**config.mk**
```make
export PLATFORM = ihp-sg13g2
export DESIGN_NAME = ca_gen_streamer
export DESIGN_NICKNAME = d
export VERILOG_FILES = /design/src/rtl/ca_pkg.sv /design/src/rtl/popcount_w.sv /design/src/rtl/ca_gen_streamer.sv
export SDC_FILE = /design/constraint.sdc
export NUM_CORES = 1
export LEC_CHECK = 0
export BUFFER_PORTS_ARGS = -buffer_cell sg13g2_buf_1
export CAP_MARGIN = 10
export CORE_ASPECT_RATIO = 0.5
export CORE_UTILIZATION = 45
export CTS_CLUSTER_SIZE = 5
export DETAILED_ROUTE_END_ITERATION = 12
export GPL_TIMING_DRIVEN = 0
export PLACE_DENSITY = 0.68
export SETUP_SLACK_MARGIN = 0.1
export SYNTH_ARGS = -nofsm -noshare
export SYNTH_HDL_FRONTEND = slang
export SYNTH_SLANG_ARGS = --single-unit
```
**constraint.sdc**
```tcl
create_clock -name clk -period 4.75 [get_ports clk]
set_input_delay 0.475 -clock clk [delete_from_list [all_inputs] [get_ports clk]]
set_output_delay 0.475 -clock clk [all_outputs]
set_load 0.01 [all_outputs]
```
**src/rtl/ca_pkg.sv**
```systemverilog
// Shared constants and state encoding for the Rule 110 snapshot streamer.
package ca_pkg;

  localparam int CELLS_DEF = 512;
  localparam int W_DEF     = 32;
  localparam int GEN_W_DEF = 16;

  typedef logic [0:0] state_t;
  localparam state_t IDLE   = 1'b0;
  localparam state_t STREAM = 1'b1;

  localparam logic [7:0] DROP_SAT = 8'hFF;

endpackage

```
**src/rtl/popcount_w.sv**
```systemverilog
// Combinational population count of a single stream word.
module popcount_w #(
  parameter int W = 32
) (
  input  logic [W-1:0]           data,
  output logic [$clog2(W+1)-1:0] count
);

  localparam int CW = $clog2(W + 1);

  always_comb begin
    count = '0;
    for (int i = 0; i < W; i++) begin
      count = count + CW'(data[i]);
    end
  end

endmodule

```
**src/rtl/ca_gen_streamer.sv**
```systemverilog
// Snapshots the automaton state on request and streams it as W-bit beats,
// tagged with the generation number and the frame's live-cell count.
module ca_gen_streamer
  import ca_pkg::*;
#(
  parameter int CELLS = CELLS_DEF,
  parameter int W     = W_DEF,
  parameter int GEN_W = GEN_W_DEF
) (
  input  logic                       clk,
  input  logic                       areset_n,
  input  logic                       load,
  input  logic [CELLS-1:0]           q,
  input  logic                       snap_req,
  output logic [W-1:0]               m_data,
  output logic                       m_valid,
  input  logic                       m_ready,
  output logic                       m_last,
  output logic [GEN_W-1:0]           m_gen,
  output logic                       busy,
  output logic [$clog2(CELLS+1)-1:0] frame_pop,
  output logic                       frame_done,
  output logic [7:0]                 drop_cnt
);

  localparam int BEATS = CELLS / W;
  localparam int BW    = $clog2(BEATS);
  localparam int PW    = $clog2(CELLS + 1);
  localparam int CW    = $clog2(W + 1);

  if ((CELLS % W) != 0 || BEATS < 2) begin : g_bad_params
    $error("ca_gen_streamer: CELLS must be a multiple of W with at least 2 beats");
  end

  state_t           state;
  logic [CELLS-1:0] shadow;
  logic [BW-1:0]    beat;
  logic [GEN_W-1:0] gen_cnt;
  logic [PW-1:0]    pop_acc;
  logic [CW-1:0]    word_pop;
  logic             xfer;
  logic             last_xfer;
  logic             accept;

  // Outputs come straight from registers, so m_ready never reaches m_valid.
  assign m_valid   = (state == STREAM);
  assign busy      = m_valid;
  assign m_data    = shadow[int'(beat) * W +: W];
  assign m_last    = m_valid && (beat == BW'(BEATS - 1));

  assign xfer      = m_valid && m_ready;
  assign last_xfer = xfer && m_last;
  assign accept    = snap_req && ((state == IDLE) || last_xfer);

  popcount_w #(.W(W)) u_popcount (
    .data  (m_data),
    .count (word_pop)
  );

  // Tracks the generation on q: the automaton reloads on the same strobe.
  always_ff @(posedge clk or negedge areset_n) begin
    if (!areset_n) begin
      gen_cnt <= '0;
    end else if (load) begin
      gen_cnt <= '0;
    end else begin
      gen_cnt <= gen_cnt + 1'b1;
    end
  end

  always_ff @(posedge clk or negedge areset_n) begin
    if (!areset_n) begin
      state      <= IDLE;
      shadow     <= '0;
      beat       <= '0;
      pop_acc    <= '0;
      frame_pop  <= '0;
      m_gen      <= '0;
      frame_done <= 1'b0;
    end else begin
      frame_done <= last_xfer;
      if (last_xfer) begin
        frame_pop <= pop_acc + PW'(word_pop);
      end
      // A request on the closing beat restarts the stream without a gap.
      if (accept) begin
        state   <= STREAM;
        shadow  <= q;
        m_gen   <= gen_cnt;
        beat    <= '0;
        pop_acc <= '0;
      end else if (last_xfer) begin
        state   <= IDLE;
        beat    <= '0;
        pop_acc <= '0;
      end else if (xfer) begin
        beat    <= beat + 1'b1;
        pop_acc <= pop_acc + PW'(word_pop);
      end
    end
  end

  always_ff @(posedge clk or negedge areset_n) begin
    if (!areset_n) begin
      drop_cnt <= '0;
    end else if (snap_req && (state == STREAM) && !last_xfer && (drop_cnt != DROP_SAT)) begin
      drop_cnt <= drop_cnt + 1'b1;
    end
  end

endmodule

```
==> results.sh, run 1 <==
export IMPL_ys_seq_area_share_pct=55.52
export IMPL_synth_fp_nets=2513
export IMPL_grt_setup_unrepaired="false"
export IMPL_synth_area_per_cell_um2=25.55
export IMPL_multi_input_area_um2=20430
export IMPL_drv_slew=0
export IMPL_setup_ws_ns=0.2781
export IMPL_tightest_slew_ns=0.4829
export IMPL_path_max_fanout=8
export IMPL_hold_path_depth=2
export IMPL_place_congestion=0.5167
export IMPL_synth_cells=1996
export IMPL_grt_pass1_wl_mm=204.3
export IMPL_cap_violations=0
export IMPL_clkTransAtPathRegs_ns=0.02
export IMPL_path_class="flop to flop"
export IMPL_grt_pass1_vias=21529
export IMPL_clock_skew_ns=0.01044
export IMPL_coreArea_um2=111500
export IMPL_die_area_um2=139600
export IMPL_hold_end="shadow[227]$_DFFE_PN0P_"
export IMPL_antenna_cells=0
export IMPL_drive_gt1_share_pct=10.69
export IMPL_drcViolationCount=0
export IMPL_violations="max-fanout violations"
export IMPL_postRouteAntennaNets=0
export IMPL_num_fill_cells=5212
export IMPL_root_buffer="buf_16"
export IMPL_yosys_top_cells_count="dfrbpq_1, mux2_1, mux4_1, buf_1, nand2_1"
export IMPL_start_util_pct=45.75
export IMPL_syn_area_um2=51000
export IMPL_grt_antenna_before_repair=0
export IMPL_via_per_inst=7.006
export IMPL_ctsHoldBuffers=0
export IMPL_rows=62
export IMPL_r2r_start="beat[2]$_DFFE_PN0P_"
export IMPL_final_min_clock_period_ns=4.472
export IMPL_setup_viol=0
export IMPL_dr_pass1_iters=5
export IMPL_groute_usage_overall_pct=13.69
export IMPL_clk_latency_ns=0.39
export IMPL_wl_mm=152.9
export IMPL_io_pins=587
export IMPL_drt_iter0_markers=1520
export IMPL_max_freq_mhz=223.6
export IMPL_cts_sinks=578
export IMPL_ys_flop_type="dfrbpq_1"
export IMPL_dp_worst_setup_slack_ns=-2.893
export IMPL_cp_start_kind="flop"
export IMPL_nWellTaps=0
export IMPL_regArea_um2=28320
export IMPL_die_y_um=273.1
export IMPL_period_share_pct=94.14
export IMPL_ys_ff_latch=578
export IMPL_yosys_warnings=1
export IMPL_synthTopCellsByArea="dfrbpq_1, mux2_1, mux4_1"
export IMPL_vias=20975
export IMPL_cts_tree="built"
export IMPL_crit_path_max_incr_delay_ns=0.23
export IMPL_hp_class="primary input to flop"
export IMPL_critPathCaptureType="flop"
export IMPL_yosysUniqueCellTypes=37
export IMPL_status="complete, but fails checks"
export IMPL_cts_htree_levels=5
export IMPL_portBuffers=584
export IMPL_reg2reg_depth=33
export IMPL_relSlewSlack_pct=80.74
export IMPL_area_growth_pct=28.88
export IMPL_die_x_um=511.1
export IMPL_overflow=0
export IMPL_worstPathRequired_ns=5.01
export IMPL_min_from="q[227]"
export IMPL_crit_arrival_ns=4.74
export IMPL_numCtsBuffers=165
export IMPL_wl_per_cell_um=51.06
export IMPL_yosysMostFrequentCell="dfrbpq_1"
export IMPL_post_dp_hpwl_mm=120.8
export IMPL_nets=3500
export IMPL_hold_viol=0
export IMPL_reg2reg_slack_ns=0.28
export IMPL_r2r_end="pop_acc[9]$_DFFE_PN0P_"
export IMPL_clock_path_buffers=4
export IMPL_synth_top_area_share_pct=55.52
export IMPL_grt_max_degree=17
export IMPL_yosys_area_top_type="dfrbpq_1"
export IMPL_slowest_stage="a221oi_1"
export IMPL_drv_fanout=1
## worst max-delay path: cells and delay by family (launching register included)
family	cells	cell delay, ns
mux	2	0.40
compound gates	7	0.99
xor+xnor	5	0.57
simple gates	6	0.77
buf+inv	13	1.43
flops	1	0.18
## how the worst max path moves through the flow
stage	startpoint	to	slack, ns
4_1_cts	beat[0]$_DFFE_PN0P_	pop_acc[9]$_DFFE_PN0P_	0.10
6_report	beat[2]$_DFFE_PN0P_	pop_acc[9]$_DFFE_PN0P_	0.28
5_1_grt	beat[1]$_DFFE_PN0P_	pop_acc[9]$_DFFE_PN0P_	0.08
3_5_place_dp	beat[0]$_DFFE_PN0P_	pop_acc[9]$_DFFE_PN0P_	-2.89
2_1_floorplan	beat[0]$_DFFE_PN0P_	pop_acc[9]$_DFFE_PN0P_	0.96
3_3_place_gp	areset_n	frame_pop[3]$_DFFE_PN0P_	-10.0
## metal layers
layer | wire (µm) | track usage, % | vias to the layer above
Metal1 | - | - | 9892
Metal2 | 83810 | 35.08 | 10382
Metal3 | 61410 | 20.27 | 679
Metal4 | 7204 | 0.8037 | 22
Metal5 | 455 | 0.1244 | -
## per-stage QoR
step	utilization, %	cells	hold slack [ns]	TNS, ns	instance area [µm²]
after floorplan	-	1996	0.2873	0	51000
after global placement	49.55	2580	0.2701	-5496.49	55240
after detailed placement	50.87	2782	0.2755	-1333.21	56710
after CTS	58.57	2978	0.2048	0	65290
after global routing	58.96	2994	0.2052	0	65730
final	58.96	2994	0.2785	0	65730
## registers in the layout, indices dropped and copies added (netlist names)
name,count
beat,4
busy,1
drop_cnt,8
frame_done,1
frame_pop,10
gen_cnt,16
m_gen,16
pop_acc,10
shadow,512
## what timing repair did
item / CTS / global route
endpoints found under the setup margin: 572 / 62
resized for setup: 81 / 41
setup buffers: 18 / 16
pin swaps: 13 / 13
## cells by family after synthesis
family	Yosys count	share of synthesized area (%)
flip-flops	578	55.52
AND/OR/NAND/NOR	277	4.746
XOR/XNOR	66	1.878
multiplexers	684	29.93
buffers and inverters	225	4.479
AO/OA/AOI/OAI	166	3.448
## final cells by class
cell class | count | area share [%]
plain buffers | 190 | 3.379
clock buffers | 177 | 12.21
multi-input cells | 1193 | 31.08
clock inverters | 1 | 0.01104
flip-flops and latches | 578 | 43.08
inverters | 35 | 0.3064
repair buffers | 820 | 9.932
## cells in the final DEF, fill, tap and decap left out, drive strengths merged
| cell type | n |
|---|---|
| a21o | 33 |
| a21oi | 32 |
| a221oi | 9 |
| a22oi | 33 |
| and2 | 19 |
| and3 | 6 |
| and4 | 6 |
| buf | 1187 |
| dfrbpq | 578 |
| inv | 36 |
| mux2 | 541 |
| mux4 | 143 |
| nand2 | 65 |
| nand2b | 21 |
| nand3 | 43 |
| nand3b | 1 |
| nand4 | 12 |
| nor2 | 60 |
| nor2b | 8 |
| nor3 | 17 |
| nor4 | 1 |
| o21ai | 59 |
| or2 | 7 |
| or3 | 9 |
| or4 | 2 |
| xnor2 | 49 |
| xor2 | 17 |
Power of run 1 is not shown: default switching activity piles up to over one toggle a cycle in this logic, so the estimate is an artifact.
==> inputs of run 2 (changes only) <==
--- a/config.mk
+++ b/config.mk
@@ -5,7 +5,7 @@
 export SDC_FILE = /design/constraint.sdc
 export NUM_CORES = 1
 export LEC_CHECK = 0
-export BUFFER_PORTS_ARGS = -buffer_cell sg13g2_buf_1
+export BUFFER_PORTS_ARGS = -buffer_cell sg13g2_buf_4
 export CAP_MARGIN = 10
 export CORE_ASPECT_RATIO = 0.5
 export CORE_UTILIZATION = 45
@@ -13,7 +13,7 @@
 export DETAILED_ROUTE_END_ITERATION = 12
 export GPL_TIMING_DRIVEN = 0
 export PLACE_DENSITY = 0.68
-export SETUP_SLACK_MARGIN = 0.1
+export SETUP_SLACK_MARGIN = 0.15
 export SYNTH_ARGS = -nofsm -noshare
 export SYNTH_HDL_FRONTEND = slang
 export SYNTH_SLANG_ARGS = --single-unit
==> results.sh, run 2 (synthesis gave the netlist of run 1 again) <==
export IMPL_slowest_stage="mux2_1"
export IMPL_grt_pass1_vias=21855
export IMPL_wl_metal2_mm=86.70
export IMPL_wl_mm=158.0
export IMPL_cap_violations=0
export IMPL_grt_antenna_before_repair=0
export IMPL_drv_slew=0
export IMPL_dr_pass1_iters=7
export IMPL_clkTransAtPathRegs_ns=0.02
export IMPL_cpMostUsedCell="buf_8"
export IMPL_dpl_cell_count=2781
export IMPL_drcViolationCount=0
export IMPL_crit_arrival_ns=4.80
export IMPL_area_growth_pct=38.13
export IMPL_cp_start_kind="flop"
export IMPL_largest_register_ffs=512
export IMPL_route_metal3_wl_mm=65.88
export IMPL_drv_fanout=1
export IMPL_die_y_um=273.1
export IMPL_vias=20865
export IMPL_cts_sinks=578
export IMPL_setup_viol=0
export IMPL_post_dp_hpwl_mm=125.4
export IMPL_portBuffers=584
export IMPL_path_max_fanout=8
export IMPL_violations="max-fanout violations"
export IMPL_numCtsBuffers=165
export IMPL_clock_skew_ns=0.01108
export IMPL_groute_usage_overall_pct=14.21
export IMPL_antenna_cells=0
export IMPL_die_area_um2=139600
export IMPL_wl_per_cell_um=52.26
export IMPL_rows=62
export IMPL_tightest_slew_ns=0.5342
export IMPL_clk_latency_ns=0.39
export IMPL_nets=3529
export IMPL_regMostFlops="shadow"
export IMPL_grt_setup_unrepaired="true"
export IMPL_final_min_clock_period_ns=4.527
export IMPL_relSlewSlack_pct=78.70
export IMPL_grt_pass1_wl_mm=211.1
export IMPL_via_per_inst=6.902
export IMPL_grt_max_degree=17
export IMPL_dr_wl_metal4_mm=5.172
export IMPL_coreArea_um2=111500
export IMPL_die_x_um=511.1
export IMPL_status="complete, but fails checks"
export IMPL_hold_viol=0
export IMPL_path_class="flop to flop"
export IMPL_clock_path_buffers=4
export IMPL_critPathCaptureType="flop"
export IMPL_root_buffer="buf_16"
export IMPL_drt_iter0_markers=1416
export IMPL_stdcell_count=3023
export IMPL_period_share_pct=95.30
export IMPL_start_util_pct=45.75
export IMPL_hp_class="primary input to flop"
export IMPL_cts_htree_levels=5
export IMPL_layout_commonest_cell="buf_4"
export IMPL_final_cell_mix="buf_4, dfrbpq_1, mux2_1, buf_1, buf_16"
export IMPL_io_pins=587
export IMPL_overflow=0
export IMPL_max_freq_mhz=220.9
export IMPL_reg2reg_slack_ns=0.22
export IMPL_place_congestion=0.5166
export IMPL_worstPathRequired_ns=5.02
export IMPL_cts_tree="built"
export IMPL_postRouteAntennaNets=0
export IMPL_crit_path_max_incr_delay_ns=0.27
export IMPL_nWellTaps=0
export IMPL_drive_gt1_share_pct=30.40
export IMPL_largest_registers="shadow: 512 flops, gen_cnt: 16 flops, m_gen: 16 flops"
==> run 2: changes by cell type in the layout (fill, tap and decap cells not counted) <==
cell     change
buf_1      -565
a21oi_1      -2
buf_4      +578
nor2_2       +2
nor2_1       -2
buf_8       +13
nand2_2      +1
buf_2        +1
buf_16       +2
a21oi_2      +2
nand2_1      -1
==> run 2: path summary, 6_finish.rpt <==
check | endpoint | cells past startpoint | start
max in group asynchronous | shadow[330]$_DFFE_PN0P_ | 6 | areset_n
min in group asynchronous | pop_acc[2]$_DFFE_PN0P_ | 3 | areset_n
worst max-delay path | pop_acc[9]$_DFFE_PN0P_ | 29 | beat[2]$_DFFE_PN0P_
worst min-delay path | shadow[280]$_DFFE_PN0P_ | 2 | q[280]
worst min register to register | frame_pop[0]$_DFFE_PN0P_ | 2 | frame_pop[0]$_DFFE_PN0P_
worst max register to register | pop_acc[9]$_DFFE_PN0P_ | 29 | beat[2]$_DFFE_PN0P_
==> run 2: worst max-delay path: cells and delay by family, from the launching register on <==
| family | cells | cell delay [ns] |
|---|---|---|
| buf+inv | 9 | 0.91 |
| simple gates | 3 | 0.38 |
| compound gates | 7 | 1.12 |
| mux | 4 | 0.78 |
| xor+xnor | 6 | 1.02 |
| flops | 1 | 0.18 |
==> run 2: through the flow <==
| stage | utilization, % | cell area (µm²) | setup TNS, ns | setup WS, ns | hold slack, ns |
|---|---|---|---|---|---|
| CTS | 62.47 | 69640 | 0 | 0.1549 | 0.1993 |
| detailed placement | 54.66 | 60940 | -1402.03 | -3.030 | 0.2803 |
| global placement | 53.35 | 59480 | -2.975 | -0.06527 | 0.2742 |
| floorplan | - | 51000 | 0 | 0.9582 | 0.2873 |
| global route | 63.19 | 70450 | 0 | 0.04956 | 0.1720 |
| finish | 63.19 | 70450 | 0 | 0.2235 | 0.2734 |
==> run 2: repair_timing <==
item                                   4_1_cts  5_1_grt
hold buffers                                 0        0
setup endpoints to repair                  573       65
gates resized for setup                     94       56
setup buffers                               22       42
endpoints found under the hold margin        0        0
pin swaps                                   13       33
==> run 2: routing by layer <==
layer	vias to the layer above	share of wire [%]	track usage, %
Metal1	9991	-	-
Metal3	559	42	21.88
Metal4	9	3.3	0.4411
Metal5	-	0.15	0.1073
Metal2	10306	55	35.80
==> run 2: cell type report <==
class,instances,area (µm²)
Buffer,190,2324
Clock buffer,177,8029
Clock inverter,1,7.258
Fill cell,4863,41030
Inverter,35,201.4
Multi-Input combinational cell,1193,20450
Sequential cell,578,28320
Timing Repair Buffer,849,11120
Power of run 2 is left out for the same reason.
==> inputs of run 3 (changes only) <==
--- a/config.mk
+++ b/config.mk
@@ -5,6 +5,7 @@
 export SDC_FILE = /design/constraint.sdc
 export NUM_CORES = 1
 export LEC_CHECK = 0
+export ABC_AREA = 1
 export BUFFER_PORTS_ARGS = -buffer_cell sg13g2_buf_4
 export CAP_MARGIN = 10
 export CORE_ASPECT_RATIO = 0.5
==> results.sh, run 3 <==
export IMPL_status="complete, but fails checks"
export IMPL_violations="max-fanout violations, negative setup slack"
export IMPL_path_max_fanout=8
export IMPL_critPathLaunch="beat[3]$_DFFE_PN0P_"
export IMPL_dr_wl_metal4_mm=14.21
export IMPL_cts_sinks=578
export IMPL_wl_mm=181.8
export IMPL_grt_pass1_wl_mm=244.0
export IMPL_root_buffer="buf_16"
export IMPL_largest_register_ffs=512
export IMPL_drive_gt1_share_pct=28.45
export IMPL_final_cell_mix="buf_4, dfrbpq_1, mux2_1, buf_1, nand3_1"
export IMPL_synth_fp_nets=3081
export IMPL_worstPathRequired_ns=5.00
export IMPL_hold_path_depth=2
export IMPL_drv_slew=0
export IMPL_yosysMostFrequentCell="dfrbpq_1"
export IMPL_grt_max_degree=17
export IMPL_num_fill_cells=5075
export IMPL_route_metal3_wl_mm=77.93
export IMPL_slowest_stage="buf_1"
export IMPL_cap_violations=0
export IMPL_synth_cells=2564
export IMPL_postRouteAntennaNets=0
export IMPL_groute_usage_overall_pct=16.23
export IMPL_wl_per_cell_um=49.74
export IMPL_cp_start_kind="flop"
export IMPL_ys_seq_area_share_pct=55.14
export IMPL_largest_registers="shadow: 512 flops, gen_cnt: 16 flops, m_gen: 16 flops"
export IMPL_vias=25414
export IMPL_gr_usage_metal4_pct=1.884
export IMPL_start_util_pct=45.93
export IMPL_crit_arrival_ns=5.26
export IMPL_portBuffers=585
export IMPL_relSlewSlack_pct=76.04
export IMPL_clkTransAtPathRegs_ns=0.02
export IMPL_yosysUniqueCellTypes=35
export IMPL_crit_family="buffers and inverters"
export IMPL_place_congestion=0.5059
export IMPL_place_area_um2=61620
export IMPL_drcViolationCount=0
export IMPL_die_x_um=512.7
export IMPL_coreArea_um2=111800
export IMPL_critPathCaptureType="flop"
export IMPL_grt_antenna_before_repair=0
export IMPL_grt_busiest_layer="Metal2"
export IMPL_syn_area_um2=51350
export IMPL_nWellTaps=0
export IMPL_r2r_end="pop_acc[3]$_DFFE_PN0P_"
export IMPL_setup_viol=13
export IMPL_yosys_top_cells_count="dfrbpq_1, mux2_1, nand3_1, nand2b_1, nand2_1"
export IMPL_ys_flop_type="dfrbpq_1"
export IMPL_clock_skew_ns=0.007863
export IMPL_yosys_warnings=1
export IMPL_globalRoutemetal3Util_pct=25.34
export IMPL_period_share_pct=105.5
export IMPL_layout_commonest_cell="buf_4"
export IMPL_reg2reg_depth=38
export IMPL_rows=62
export IMPL_synthTopCellsByArea="dfrbpq_1, mux2_1, nand3_1"
export IMPL_reg2reg_slack_ns=-0.26
export IMPL_crit_buf_inv=21
export IMPL_drt_iter0_markers=2223
export IMPL_final_min_clock_period_ns=5.011
export IMPL_cts_htree_levels=5
export IMPL_clk_latency_ns=0.39
export IMPL_io_pins=587
export IMPL_ys_ff_latch=578
export IMPL_crit_path_max_incr_delay_ns=0.32
export IMPL_wl_metal2_mm=88.04
export IMPL_min_from="snap_req"
export IMPL_via_per_inst=6.951
export IMPL_grt_pass1_vias=25021
export IMPL_design_area_um2=72010
export IMPL_die_area_um2=140400
export IMPL_area_growth_pct=40.22
export IMPL_synth_area_per_cell_um2=20.03
export IMPL_cpMostUsedCell="buf_1"
export IMPL_setup_ws_ns=-0.2611
export IMPL_antenna_cells=0
export IMPL_tightest_slew_ns=0.6008
export IMPL_synth_top_area_share_pct=55.14
export IMPL_numCtsBuffers=165
export IMPL_dp_worst_setup_slack_ns=-3.201
export IMPL_post_route_util_pct=64.40
export IMPL_regMostFlops="shadow"
export IMPL_grt_setup_unrepaired="true"
export IMPL_cts_tree="built"
export IMPL_dr_pass1_iters=5
export IMPL_nets=4162
export IMPL_max_freq_mhz=199.6
export IMPL_clock_path_buffers=4
export IMPL_hold_viol=0
export IMPL_finalSetupTns_ns=-2.134
export IMPL_yosys_area_top_type="dfrbpq_1"
export IMPL_path_class="flop to flop"
export IMPL_hold_end="beat[3]$_DFFE_PN0P_"
export IMPL_die_y_um=273.9
export IMPL_metal2_usage_pct=38.59
export IMPL_r2r_start="beat[3]$_DFFE_PN0P_"
export IMPL_post_dp_hpwl_mm=143.4
export IMPL_drv_fanout=1
export IMPL_hp_class="primary input to flop"
export IMPL_overflow=0
run 3: cell types whose count changed after synthesis, sizes merged, moves of 46 or more:
cell    delta
nand3    +210
nand2b   +191
nand2    +174
mux4     -143
a21oi     +99
inv       +74
nor2      +46
run 3: logic make-up after synthesis:
logic type	after synthesis	synth area share [%]
buf+inv	274	5.311
flops	578	55.14
xor+xnor	34	0.9611
compound gates	274	5.396
simple gates	891	15.07
mux	513	18.13
run 3: metrics by stage:
| stage | hold slack [ns] | instances |
|---|---|---|
| 6_report | 0.2692 | 3656 |
| 5_1_grt | 0.2123 | 3656 |
| 3_5_place_dp | 0.2773 | 3394 |
| 2_1_floorplan | 0.2589 | 2564 |
| 3_3_place_gp | 0.2787 | 3149 |
| 4_1_cts | 0.2070 | 3649 |
run 3: worst max path at each step:
stage	to	slack, ns	depth (start not counted)
final	pop_acc[3]$_DFFE_PN0P_	-0.26	38
after global routing	frame_pop[0]$_DFFE_PN0P_	-0.58	51
after CTS	pop_acc[9]$_DFFE_PN0P_	-0.04	47
after detailed placement	pop_acc[9]$_DFFE_PN0P_	-3.20	48
after global placement	pop_acc[9]$_DFFE_PN0P_	-0.09	31
after floorplan	frame_pop[9]$_DFFE_PN0P_	1.06	38
run 3: routing by layer:
metal / vias up / share of wire, %
Metal1: 11514 / -
Metal2: 12435 / 48
Metal5: - / 0.92
Metal4: 70 / 7.8
Metal3: 1395 / 43
run 3: area by class of cell:
class | instances | area, µm² | area share, %
clock buffer | 177 | 8029 | 11.15
clock inverter | 1 | 7.258 | 0.01008
multi-input combinational | 1712 | 20420 | 28.36
sequential | 578 | 28320 | 39.33
inverter | 109 | 631.4 | 0.8769
buffer | 165 | 2580 | 3.583
timing repair buffer | 914 | 12020 | 16.69
run 3: timing repair:
item                       CTS  global route
hold buffers                 0             0
resized for setup          232            18
setup buffers               77             7
pin swaps                   43            27
setup endpoints to repair   36            20
Power of run 3 is left out for the same reason.
